==> src/rtl/irq_pkg.sv <==
// Shared constants and types for the interrupt controller.
// IRQ_CTRL_SYNC_EN (see irq_ctrl.sv) selects the input synchronizer.
package irq_pkg;

    localparam logic [1:0] IRQ_CSR_PENDING = 2'd0;
    localparam logic [1:0] IRQ_CSR_ENABLE  = 2'd1;
    localparam logic [1:0] IRQ_CSR_CAUSE   = 2'd2;
    localparam logic [1:0] IRQ_CSR_STATUS  = 2'd3;

    localparam int IRQ_STATUS_GIE    = 0;
    localparam int IRQ_STATUS_IN_ISR = 1;

    typedef enum logic [1:0] {
        IRQ_IDLE  = 2'd0,
        IRQ_ENTER = 2'd1,
        IRQ_ISR   = 2'd2
    } irq_state_t;

endpackage

==> src/rtl/irq_prio_enc.sv <==
// Lowest-index-wins priority encoder; purely combinational.
module irq_prio_enc #(
    parameter int N = 8
) (
    input  logic [N-1:0] req,
    output logic         valid,
    output logic [3:0]   idx
);

    always_comb begin
        valid = |req;
        idx   = 4'd0;
        // Scan downward so the lowest set index is the last one assigned.
        for (int i = N - 1; i >= 0; i--) begin
            if (req[i]) idx = 4'(i);
        end
    end

endmodule

==> src/rtl/irq_ctrl.sv <==
// Edge-latched, maskable interrupt controller: one intr pulse per entry, blocked until iret.
// Build option IRQ_CTRL_SYNC_EN adds a 2-flop synchronizer per irq_src bit (+2 cycles latency).
import irq_pkg::*;

module irq_ctrl #(
    parameter int N_SRC = 8
) (
    input  logic             clk_pc,
    input  logic             rst_n,
    input  logic [N_SRC-1:0] irq_src,
    input  logic             iret,
    input  logic             csr_we,
    input  logic [1:0]       csr_addr,
    input  logic [15:0]      csr_wdata,
    output logic [15:0]      csr_rdata,
    output logic             intr,
    output logic             in_isr
);

    logic [N_SRC-1:0] src_s;

`ifdef IRQ_CTRL_SYNC_EN
    logic [N_SRC-1:0] sync1_q, sync2_q;

    always_ff @(posedge clk_pc or negedge rst_n) begin
        if (!rst_n) begin
            sync1_q <= '0;
            sync2_q <= '0;
        end else begin
            sync1_q <= irq_src;
            sync2_q <= sync1_q;
        end
    end

    assign src_s = sync2_q;
`else
    assign src_s = irq_src;
`endif

    irq_state_t       state_q, state_d;
    logic [N_SRC-1:0] prev_q;
    logic [N_SRC-1:0] pending_q, pending_d;
    logic [N_SRC-1:0] enable_q, enable_d;
    logic             gie_q, gie_d;
    logic [3:0]       cause_q, cause_d;

    logic [N_SRC-1:0] rise;
    logic [N_SRC-1:0] eligible;
    logic [N_SRC-1:0] w1c_mask;
    logic             win_vld;
    logic [3:0]       win_idx;
    logic             take;
    logic             wr_pend, wr_en, wr_status;
    logic             unused_wdata;

    assign unused_wdata = &{1'b0, csr_wdata};

    assign rise      = src_s & ~prev_q;
    assign eligible  = pending_q & enable_q;
    assign wr_pend   = csr_we && (csr_addr == IRQ_CSR_PENDING);
    assign wr_en     = csr_we && (csr_addr == IRQ_CSR_ENABLE);
    assign wr_status = csr_we && (csr_addr == IRQ_CSR_STATUS);
    assign w1c_mask  = wr_pend ? csr_wdata[N_SRC-1:0] : '0;

    irq_prio_enc #(.N(N_SRC)) u_prio (
        .req   (eligible),
        .valid (win_vld),
        .idx   (win_idx)
    );

    // Arbitration uses registered GIE/ENABLE/PENDING, never the in-flight CSR write.
    assign take = (state_q == IRQ_IDLE) && gie_q && win_vld;

    always_comb begin
        pending_d = (pending_q & ~w1c_mask) | rise;
        if (take) begin
            for (int i = 0; i < N_SRC; i++) begin
                if (win_idx == 4'(i)) pending_d[i] = 1'b0;
            end
        end
        enable_d = wr_en ? csr_wdata[N_SRC-1:0] : enable_q;
        gie_d    = wr_status ? csr_wdata[IRQ_STATUS_GIE] : gie_q;
        cause_d  = take ? win_idx : cause_q;
    end

    always_ff @(posedge clk_pc or negedge rst_n) begin
        if (!rst_n) begin
            prev_q    <= '0;
            pending_q <= '0;
            enable_q  <= '0;
            gie_q     <= 1'b0;
            cause_q   <= 4'd0;
        end else begin
            prev_q    <= src_s;
            pending_q <= pending_d;
            enable_q  <= enable_d;
            gie_q     <= gie_d;
            cause_q   <= cause_d;
        end
    end

    always_ff @(posedge clk_pc or negedge rst_n) begin
        if (!rst_n) state_q <= IRQ_IDLE;
        else        state_q <= state_d;
    end

    always_comb begin
        state_d = state_q;
        unique case (state_q)
            IRQ_IDLE:  if (take) state_d = IRQ_ENTER;
            IRQ_ENTER: state_d = IRQ_ISR;
            IRQ_ISR:   if (iret) state_d = IRQ_IDLE;
            default:   state_d = IRQ_IDLE;
        endcase
    end

    always_comb begin
        intr   = (state_q == IRQ_ENTER);
        in_isr = (state_q == IRQ_ENTER) || (state_q == IRQ_ISR);
    end

    always_comb begin
        csr_rdata = 16'd0;
        unique case (csr_addr)
            IRQ_CSR_PENDING: csr_rdata[N_SRC-1:0] = pending_q;
            IRQ_CSR_ENABLE:  csr_rdata[N_SRC-1:0] = enable_q;
            IRQ_CSR_CAUSE:   csr_rdata[3:0]       = cause_q;
            IRQ_CSR_STATUS: begin
                csr_rdata[IRQ_STATUS_GIE]    = gie_q;
                csr_rdata[IRQ_STATUS_IN_ISR] = in_isr;
            end
            default: csr_rdata = 16'd0;
        endcase
    end

endmodule

==> config.mk <==
export PLATFORM = asap7
export DESIGN_NAME = irq_ctrl
export DESIGN_NICKNAME = d
export VERILOG_FILES = /design/src/rtl/irq_pkg.sv /design/src/rtl/irq_prio_enc.sv /design/src/rtl/irq_ctrl.sv
export SDC_FILE = /design/constraint.sdc
export NUM_CORES = 1
export LEC_CHECK = 0
export ABC_AREA = 1
export BUFFER_PORTS_ARGS = -buffer_cell BUFx2_ASAP7_75t_R
export CORE_ASPECT_RATIO = 1.1
export CORE_MARGIN = 2.5
export CORE_UTILIZATION = 35
export CORNER = BC
export DETAILED_ROUTE_END_ITERATION = 8
export GPL_ROUTABILITY_DRIVEN = 0
export RECOVER_POWER = 100
export SLEW_MARGIN = 10
export SYNTH_ARGS = -nofsm -noshare
export SYNTH_HDL_FRONTEND = slang
export SYNTH_SLANG_ARGS = --single-unit
==> constraint.sdc <==
# times in ps, capacitances in fF
create_clock -name clk_pc -period 220 [get_ports clk_pc]
set_input_delay 22 -clock clk_pc [delete_from_list [all_inputs] [get_ports clk_pc]]
set_output_delay 22 -clock clk_pc [all_outputs]
set_load 1 [all_outputs]
* Yosys cells after proc, flatten, opt, wreduce, memory -nomap -nowiden *
Cells that the tools add are included.

cells by class
  divide/modulo/power cells = 0
  $mul = 0
  add/sub/neg operators = 0
  bitwise logic cells = 6
  reduce and logical (&&, ||, !) cells = 11
  $lt $le $gt $ge = 0
  shift operators = 0
  eq/ne operators = 14
  muxes and demuxes = 24

operators with widths
  operator                                             number
  bitwise AND 8 bit                                    3
  two-way mux 3 bit                                    8
  equality test 4 x 3 -> 1 bit, second input constant  4
  two-way mux 8 bit                                    2
  inverter 8 bit                                       2
  one-hot mux 2 bit (3 select lines)                   2
  equality test 4 x 2 -> 1 bit, second input constant  2
  two-way mux 1 bit                                    8
  bitwise OR 8 bit                                     1
  one-hot mux 2 bit (4 select lines)                   1
  one-hot mux 4 bit (2 select lines)                   1
  OR reduction 8 bit                                   1
  equality test 2 bit, second input constant           3
  logical AND 1 bit                                    5
  equality test 2 x 1 -> 1 bit, second input constant  2
  equality test 4 x 1 -> 1 bit, second input constant  1
  logical NOT 2 bit                                    2
  logical NOT 4 bit                                    1
  two-way mux 2 bit                                    2
  inequality test 2 bit, second input constant         2
  AND reduction 2 bit                                  1
  logical OR 1 bit                                     1

word-level totals
  ROM bits = 0
  bits in writable memories = 0
  latch bits = 0
  memories = 0
  word-level logic and storage cells = 61
  flip-flop bits (word level) = 31
  input bits = 30

* Depth between registers and ports, before layout *
Gate-level depths: netlist (run 1).

  depth in word-level cells = 12
  depth in mapped cells = 8
  depth with buffers taken out = 8

* By module *
Synthesis (run 1) repeated with hierarchy kept, for this count alone.

second synthesis, totals
  cells, all modules = 213
  area, all modules = 28.781 um^2

by module, submodules not included
  module        instances  cells an instance  area each (um^2)
  irq_ctrl      1          189                26.886
  irq_prio_enc  1          24                 1.895

* Worst setup path after synthesis (run 1) *
No wires, ideal clock.

  path kind = reg2reg
  from = register pending_q[0]
  to = register cause_q[0]
  buffers on the path = 0
  arrival = 149.4 ps
  data required time = 205.3 ps
  stages on the path, launching flop included = 8
  setup slack = 56.0 ps
  cells stage by stage = DFFASRHQNx1 -> NOR2x2 -> NOR2x2 -> AND2x4 -> NAND2x2 -> NAND2x2 -> NAND2x1 -> OA21x2

on the way
  longest elaborated chain between the ends = 3

ends and longest elaborated chain
  item                    RTL line            source
  start, declared         irq_ctrl.sv:42      logic [N_SRC-1:0] pending_q, pending_d;
  start signal, assigned  irq_ctrl.sv:95      pending_q <= pending_d;
  bitwise AND 8 bit *     irq_ctrl.sv:59      assign eligible = pending_q & enable_q;
  OR reduction 8 bit      irq_prio_enc.sv:11  valid = |req;
  logical AND 1 bit       irq_ctrl.sv:72      assign take = (state_q == IRQ_IDLE) && gie_q && win_vld;
  end signal, assigned    irq_ctrl.sv:98      cause_q <= cause_d;
  end, declared           irq_ctrl.sv:45      logic [3:0] cause_q, cause_d;

Every way passes the cells marked *; elsewhere a longest branch is shown, timed or not.
A chain may end at the register's enable or synchronous reset.

* Final worst setup path (run 1) *
  from = register pending_q[0]
  to = register pending_q[7]

on the way
  longest elaborated chain between the ends = 5

ends and longest elaborated chain
  item                          RTL line            source
  bitwise AND 8 bit *           irq_ctrl.sv:59
  two-way mux 3 bit             irq_prio_enc.sv:15  if (req[i]) idx = 4'(i);
  equality test 4 x 3 -> 1 bit  irq_ctrl.sv:78      if (win_idx == 4'(i)) pending_d[i] = 1'b0;
  two-way mux 1 bit             irq_ctrl.sv:78
  two-way mux 8 bit *           irq_ctrl.sv:76      if (take) begin
  via pending_d[7]              irq_ctrl.sv:42

Mark *: on every way through the listed nets, which the timed path passes. The rest lies on a longest branch.

==> metrics, run 1 <==
status=finished clean; commonest non-fill, non-tap cell in the layout=BUFx2; CORE AREA=69.1 um2; LEAKAGE=14.0 nW; Critical Path Start=pending_q[0]; R2R depth=7; pin slew with the least headroom to its limit=115 ps; die width=13.1 um; M4 usage=under 10%; hold crit path type=in -> reg; global-route track usage on M3=7.60%; number of global-route vias before repair=between 1500 and 2000; CP Cell Sequence=NOR2x1 > NOR2x2 > AND2x2 > INVx1 > NOR2x2 > AND2x2 > AOI21x1; slew margin rel.=63.9%; Routed Antenna Nets=0; Max Clk Rate=roughly 5200 MHz; cell area power density=25700 nW/um2; Post-CTS Hold Fix Bufs=18; CTS H-tree depth=2; clk_skew=3.10 ps; Avg Inst Size Synth=0.142 um2; fin. max-slew vios=0; Nets=slightly below 300; CP endpoint kind=flop; Data required, critical path=244 ps; worst-skew pair later-pin latency=37 ps; maxcap violations=0; Remaining DRCs=0; largest fanout on the critical path=5; Area Growth Syn to Fin=27.9%; Worst R2R End=pending_q[7]; Vias/cell=5.34; First-pass DRT Iterations=4; final setup vio count=0; Initial Util=36.4%; CP endpoint=pending_q[7]; origin of the critical flop-to-flop path=pending_q[0]; unrepaired setup endpoints after global routing=no; number of buffers created by CTS=5; I/O Pins=48; maximum clock insertion buffer count=2; Max stage delay cell, worst path=DFFASRHQNx1; die area=182 um2; Final WS setup=28.9 ps; CP Class=reg -> reg; final hold vios=0; post-CTS sizing=0; Cell Area, Synth=approximately 25 um2; Post-CTS Setup Bufs=0; global-route wire length before repair=about 860 um; ANT cells=0; final WL=535 um; setup TNS=0 ps; grt ovf=0; sequential area share after synthesis=a little under half; flops & latches, synth=30; CTS clk-pin slew, worst paths=22 ps; CTS tree=built; min Tclk post-route=191 ps; Total GRT Usage=3.78%; critical path arrival=215 ps; largest net degree at the start of global routing=31; PortBufs=31; CTS Sinks=30; top cell type's share of synthesized area=a little under half; Vias=1740; WL/cell=1.64 um; most frequent cells in the layout=BUFx2 (56), INVx1 (30), DFFASRHQNx1 (30), TIEHIx1 (30), AOI21x1 (29); max incr delay on CP=53 ps; GR Util M2=7.57%; Synth cell types=24; share of layout cells above drive strength 1=between 30% and 40%; drt initial violations=61; Mapped Cells=177; Worst setup SP type=flop; Synth area leaders=DFFASRHQNx1 (45%), AOI21x1 (13%), INVx1 (5.0%), NOR2x1 (3.8%), AO22x1 (3.7%); Tot Pwr=just over 0.0008 W; Rows=32; busiest layer in global routing=M3; post-detail-place hpwl=approximately 430 um; Die H=between 10 and 15 um; reg2reg setup slack=29 ps; Setup Slack @ Placement=48.2 ps; total of warnings raised by yosys=1; Root Driver=BUFx2; Synth area leader=DFFASRHQNx1; Peak VDD IR=around 4.7 mV; Final period util=86.9%
## cells in the mapped netlist, drive strengths merged
| cell | instances |
|---|---|
| AND2 | 7 |
| AND3 | 11 |
| AO21 | 10 |
| AO22 | 7 |
| AO221 | 3 |
| AOI21 | 29 |
| BUF | 10 |
| DFFASRHQN | 30 |
| INV | 33 |
| NAND2 | 8 |
| NOR2 | 17 |
| NOR3 | 2 |
| OA21 | 3 |
| OAI21 | 4 |
| TIEHI | 1 |
| TIELO | 1 |
| XOR2 | 1 |
## cell families after synthesis
| family | share of synthesized area, % |
|---|---|
| flops | 45.3 |
| simple gates | 19.3 |
| xor+xnor | 0.638 |
| buf+inv | 9.00 |
| other cells | 0.348 |
| compound gates | 25.5 |
## how the worst min path moves through the flow
| stage | start | endpoint | slack [ps] | cells past startpoint |
|---|---|---|---|---|
| 2_1_floorplan | rst_n | cause_q[0] | 5 | 0 |
| 3_3_place_gp | irq_src[6] | prev_q[6] | 25 | 1 |
| 3_5_place_dp | irq_src[6] | prev_q[6] | 25 | 1 |
| 4_1_cts | rst_n | pending_q[7] | 0.5 | 1 |
| 5_1_grt | csr_wdata[7] | pending_q[7] | 0.7 | 4 |
| 6_report | csr_wdata[7] | pending_q[7] | 2 | 4 |
## per-stage QoR
step,instances,utilization (%),area [um2],hold slack [ps]
final,326,46.5,32.1,1.85
after global routing,326,46.5,32.1,0.721
after CTS,325,46.8,32.3,0.535
after detailed placement,299,43.7,30.2,25.2
after global placement,299,43.7,30.2,25.0
after floorplan,213,-,26.7,5.10
## final cells by class
cell class,instances,area [um2]
Clock buffer,8,0.846
Fill cell,403,36.9
Inverter,33,1.49
Multi-Input combinational cell,102,11.2
Sequential cell,30,11.4
Tap cell,64,1.87
Tie cell,38,1.66
Timing Repair Buffer,51,3.73
## routing by layer
metal,wire length (um),vias to the layer above,share of wire (%)
M2,194,940,36
M4,43,32,8.0
M3,267,71,50
M5,30,0,5.6
M6,0,0,0
M7,0,-,0
M1,-,697,-
## report_power, final
part	leakage, nW	switching, W	total (W)	internal (W)
combinational	9.81	0.000209	0.000366	0.000157
clock	0.641	0.0000710	0.000158	0.0000871
sequential	3.55	0.0000508	0.000301	0.000250
total	14.0	0.000331	0.000825	0.000494
## critical path, delay by kind of cell (launching register included)
kind / cells / cell delay (ps)
simple gates: 5 / 100
flops: 1 / 53
buf+inv: 1 / 12
compound gates: 1 / 10
## state kept, by name (all words and copies together), names as in the netlist
| name | cells |
|---|---|
| enable_q | 8 |
| pending_q | 8 |
| state_q | 2 |
| cause_q | 3 |
| gie_q | 1 |
| prev_q | 8 |
No activity file was read; power rests on OpenSTA's default activity.
==> run 2: changes to the inputs <==
==> constraint.sdc (replaced) <==
# times in ps, capacitances in fF
create_clock -name clk_pc -period 220 [get_ports clk_pc]
set_input_delay 11 -clock clk_pc [delete_from_list [all_inputs] [get_ports clk_pc]]
set_output_delay 11 -clock clk_pc [all_outputs]
set_load 1 [all_outputs]
==> metrics, run 2 (same netlist as run 1, synthesis figures left out) <==
CORE AREA=69.1 um2 (unchanged); CTS clk-pin slew, worst paths=23 ps (about the same); Max Clk Rate=5180 MHz (-0.95%); post-detail-place hpwl=438 um (+0.76%); WHS Endpoint=state_q[1]; largest fanout on the critical path=5 (unchanged); switching part of the total=40.0% (-0.16 points); Gate power share=44.9% (+0.5 points); reg2reg setup slack=27 ps (-2 ps); Remaining DRCs=0 (unchanged); fin. max-slew vios=0 (unchanged); final setup vio count=0 (unchanged); LEAKAGE=14.8 nW (+5.7%); Worst R2R End=pending_q[6]; commonest non-fill, non-tap cell in the layout=BUFx2; largest registers=enable_q x8, pending_q x8, prev_q x8; maxcap violations=0 (unchanged); Vias=1891 (+8.7%); Seq pwr share=36.1% (-0.4 points); clk_skew=3.98 ps (+0.880 ps); number of buffers created by CTS=5 (unchanged); Rows=32 (unchanged); Area Growth Syn to Fin=33.4%; internal power=0.000499 W (+1.1%); Initial Util=36.4% (unchanged); pin slew with the least headroom to its limit=99.5 ps (-15.9 ps); maximum clock insertion buffer count=2 (unchanged); critical path arrival=215 ps (about the same); clock share of power=19.0% (-0.2 points); status=finished clean; ANT cells=0 (unchanged); min Tclk post-route=193 ps (+1.83 ps); Die H=13.9 um (unchanged); slew margin rel.=68.9% (+5.0 points); die area=182 um2 (unchanged); Post-CTS Setup Bufs=0 (unchanged); Placed Area=30.2 um2 (unchanged); Nets=310 (+6.5%); CTS Sinks=30 (unchanged); Data required, critical path=242 ps (-2 ps); final WL=555 um (+3.7%); Setup Slack @ Placement=48.6 ps (+0.377 ps); Worst setup SP type=flop; Total GRT Usage=3.93% (+0.15 points); worst-skew pair later-pin latency=37 ps (about the same); cell area power density=24800 nW/um2 (-3.3%); hold path cells=4 (unchanged); largest net degree at the start of global routing=30 (-3.2%); R2R depth=7 (unchanged); WHS=0.880 ps (-0.969 ps); final hold vios=0 (unchanged); CTS tree=built; Vias/cell=5.48 (+2.7%); CP endpoint kind=flop; I/O Pins=48 (unchanged); CTS H-tree depth=2 (unchanged); WL/cell=1.61 um (-2.0%); Root Driver=BUFx2; origin of the critical flop-to-flop path=pending_q[0]; number of global-route vias before repair=1804 (+8.0%); Final WS setup=27.1 ps (-1.83 ps); setup TNS=0 ps (unchanged); CP Class=reg -> reg; Routed Antenna Nets=0 (unchanged); global-route wire length before repair=902 um (+4.8%); final instance area=33.5 um2 (+4.3%); most frequent cells in the layout=BUFx2 (76), INVx1 (30), DFFASRHQNx1 (30), TIEHIx1 (30), AOI21x1 (29); Fillers=401 (-0.50%); First-pass DRT Iterations=3 (-1); Peak VDD IR=5.55 mV (+18%); PortBufs=31 (unchanged); hold crit path type=in -> reg; min-delay src=iret; grt ovf=0 (unchanged); share of layout cells above drive strength 1=35.9% (+4.6 points); die width=13.1 um (unchanged); Final period util=87.7% (+0.83 points); unrepaired setup endpoints after global routing=no; switching pwr=0.000332 W (+0.40%); drt initial violations=42 (-31%)
==> run 2: final cells by class <==
type                            count  area, um2  area share [%]
Clock buffer                        8      0.846            2.52
Inverter                           33       1.49            4.44
Multi-Input combinational cell    102       11.2            33.3
Sequential cell                    30       11.4            33.9
Tap cell                           64       1.87            5.57
Tie cell                           38       1.66            4.96
Timing Repair Buffer               70       5.10            15.2
==> run 2: stage by stage <==
| stage | utilization, % | instances | power, W |
|---|---|---|---|
| after CTS | 48.9 | 345 | 0.000852 |
| after detailed placement | 43.7 | 299 | 0.000683 |
| after floorplan | - | 213 | 0.000612 |
| after global routing | 48.5 | 345 | 0.000865 |
| final | 48.5 | 345 | 0.000831 |
| after global placement | 43.7 | 299 | 0.000681 |
==> run 2: worst max-delay path by stage <==
stage,startpoint,end,cells past startpoint
after detailed placement,pending_q[0],cause_q[0],7
after global placement,pending_q[0],cause_q[0],7
after global routing,pending_q[0],pending_q[6],7
after CTS,pending_q[0],cause_q[0],7
final,pending_q[0],pending_q[6],7
after floorplan,pending_q[0],cause_q[0],7
==> run 2: repair_timing <==
| action | 4_1_cts | 5_1_grt |
|---|---|---|
| hold buffers | 38 | 0 |
| resized for setup | 0 | 0 |
| hold endpoints to repair | 56 | 0 |
==> run 2: power by group through the flow <==
stage / Clock, W / Combinational (W) / Sequential, W
after floorplan: 0 / 0.000310 / 0.000303
after global placement: 0 / 0.000374 / 0.000307
after detailed placement: 0 / 0.000374 / 0.000308
after CTS: 0.000160 / 0.000390 / 0.000303
after global routing: 0.000165 / 0.000395 / 0.000304
final: 0.000158 / 0.000373 / 0.000300
==> run 2: routing by layer <==
layer | GRT usage, % | wire [um] | up-vias
M1 | - | - | 735
M2 | 7.60 | 193 | 1033
M3 | 7.78 | 275 | 93
M4 | 2.14 | 55 | 30
M5 | 1.68 | 30 | 0
M6 | 0 | 0 | 0
M7 | 0 | 0 | -
==> run 2: worst max-delay path: stages, from the launching register on <==
cell,delay (ps)
DFFASRHQNx1,53
NOR2x1,30
NOR2x2,17
AND2x2,20
INVx1,12
NOR2x2,9
AND2x2,23
AOI21x1,10
==> run 3: changes to the inputs <==
--- a/config.mk
+++ b/config.mk
@@ -7,7 +7,6 @@
 export LEC_CHECK = 0
 export ABC_AREA = 1
 export BUFFER_PORTS_ARGS = -buffer_cell BUFx2_ASAP7_75t_R
-export CORE_ASPECT_RATIO = 1.1
 export CORE_MARGIN = 2.5
 export CORE_UTILIZATION = 35
 export CORNER = BC
==> metrics, run 3 (same netlist as run 1, synthesis figures left out) <==
status=finished clean; cell area power density=24100 nW/um2 (-2.9%); critical path arrival=226 ps (+11 ps); grt ovf=0 (unchanged); Routed Antenna Nets=0 (unchanged); final instance area=33.4 um2 (-0.17%); die width=13.5 um (+3.0%); Area Growth Syn to Fin=33.1%; fin. max-slew vios=0 (unchanged); post-detail-place hpwl=432 um (-1.4%); CTS H-tree depth=2 (unchanged); maxcap violations=0 (unchanged); worst-skew pair later-pin latency=38 ps (about the same); Critical Path Start=pending_q[0]; die area=181 um2 (about the same); ANT cells=0 (unchanged); Worst R2R End=cause_q[2]; Final WS setup=27.4 ps (+0.369 ps); CTS clk-pin slew, worst paths=24 ps (+2 ps); number of buffers created by CTS=5 (unchanged); M4 usage=2.08% (-0.063 points); largest fanout on the critical path=5 (unchanged); Remaining DRCs=0 (unchanged); PortBufs=31 (unchanged); final WL=567 um (+2.2%); CTS Sinks=30 (unchanged); Setup Slack @ Placement=49.5 ps (+0.929 ps); Data required, critical path=254 ps (+11 ps); LEAKAGE=14.8 nW (-0.22%); Initial Util=36.8% (+0.44 points); CORE AREA=68.2 um2 (-1.2%); Die H=13.5 um (-3.0%); most frequent cells in the layout=BUFx2 (78), INVx1 (30), DFFASRHQNx1 (30), TIEHIx1 (30), AOI21x1 (29); maximum clock insertion buffer count=2 (unchanged); WHS Endpoint=pending_q[4]; hold crit path type=in -> reg; largest net degree at the start of global routing=28 (-6.7%); Total GRT Usage=3.90% (-0.024 points); Placed Area=30.1 um2 (-0.39%); Final period util=87.5% (-0.17 points); CP Class=reg -> reg; Max stage delay cell, worst path=DFFASRHQNx1; max incr delay on CP=53 ps (about the same); First-pass DRT Iterations=3 (unchanged); reg2reg setup slack=27 ps (about the same); R2R depth=7 (unchanged); GR Util M2=8.09% (+0.49 points); final setup vio count=0 (unchanged); hold path cells=5 (+1); drt initial violations=38 (-9.5%); Root Driver=BUFx2; final hold vios=0 (unchanged); I/O Pins=48 (unchanged); Peak VDD IR=4.20 mV (-24%); number of global-route vias before repair=1785 (-1.1%); CTS tree=built; Rows=30 (-6.3%); CP endpoint kind=flop; global-route track usage on M3=7.51% (-0.27 points); family with the most delay on the worst path=simple AND/OR/NAND/NOR gates; busiest layer in global routing=M2; Vias=1904 (+0.69%); global-route wire length before repair=894 um (-0.89%); Worst setup SP type=flop; slew margin rel.=71.7% (+2.8 points); min-delay src=csr_wdata[4]; clk_skew=4.19 ps (+0.209 ps); min Tclk post-route=193 ps (-0.369 ps); commonest non-fill, non-tap cell in the layout=BUFx2; setup TNS=0 ps (unchanged); pin slew with the least headroom to its limit=90.5 ps (-8.96 ps); WL/cell=1.65 um (+2.5%); largest registers=enable_q x8, pending_q x8, prev_q x8; CP Cell Sequence=NOR2x1 > NOR2x2 > AND2x2 > INVx1 > NOR2x2 > AND2x2 > AO21x2; unrepaired setup endpoints after global routing=no; Vias/cell=5.53 (+0.98%); origin of the critical flop-to-flop path=pending_q[0]; Crit path buffers/inverters=1 (unchanged); Nets=313 (+0.97%); post-CTS sizing=0 (unchanged); share of layout cells above drive strength 1=36.6% (+0.68 points); Max Clk Rate=5190 MHz (+0.19%)
## run 3: cell types whose count changed in the layout (fill, tap and decap cells not counted)
cell and delta:
BUFx12 -1, BUFx2 +2, INVx3 +2
## run 3: report_power, final
| group | total [W] | leakage (nW) | internal [W] | switching [W] |
|---|---|---|---|---|
| sequential | 0.000300 | 3.55 | 0.000250 | 0.0000501 |
| combinational | 0.000374 | 10.8 | 0.000163 | 0.000211 |
| clock | 0.000132 | 0.468 | 0.0000557 | 0.0000762 |
| total | 0.000806 | 14.8 | 0.000469 | 0.000338 |
## run 3: how the worst max path moves through the flow
stage / end / cells after the start / slack, ps
global route: cause_q[2] / 7 / 20
floorplan: cause_q[0] / 7 / 56
detailed placement: cause_q[0] / 7 / 50
CTS: cause_q[0] / 7 / 44
finish: cause_q[2] / 7 / 27
global placement: cause_q[0] / 7 / 50
## run 3: metal layers
| layer | share of wire [%] | up-vias | routed length, um |
|---|---|---|---|
| M2 | 37 | 1044 | 210 |
| M3 | 48 | 90 | 270 |
| M1 | - | 741 | - |
| M7 | 0 | - | 0 |
| M6 | 0 | 0 | 0 |
| M4 | 10 | 29 | 59 |
| M5 | 4.8 | 0 | 27 |
## run 3: cell type report
| cell class | instances | area, um2 |
|---|---|---|
| clock buffer | 6 | 0.539 |
| clock inverter | 2 | 0.146 |
| fill | 407 | 34.8 |
| inverter | 33 | 1.49 |
| multi-input combinational | 102 | 11.2 |
| sequential | 30 | 11.4 |
| tap | 60 | 1.75 |
| tie | 38 | 1.66 |
| timing repair buffer | 73 | 5.32 |
## run 3: through the flow
step | hold slack [ps] | power [W] | cells | util, %
floorplan | -5.90 | 0.000612 | 213 | -
global placement | 14.2 | 0.000680 | 295 | 44.1
detailed placement | 14.2 | 0.000681 | 295 | 44.1
CTS | 0.418 | 0.000825 | 343 | 49.3
global route | 0.635 | 0.000840 | 344 | 49.0
finish | 1.53 | 0.000806 | 344 | 49.0
## run 3: what timing repair did
action                                  CTS  global route
hold endpoints to repair                 56             1
hold buffers                             40             1
setup buffers                             0             0
endpoints found under the setup margin    0             0
## run 3: worst register-to-register path, delay by kind of cell (launching register included)
kind | cells | stage delay (ps)
AO/OA/AOI/OAI | 1 | 21
buffers and inverters | 1 | 13
flip-flops | 1 | 53
AND/OR/NAND/NOR | 5 | 102
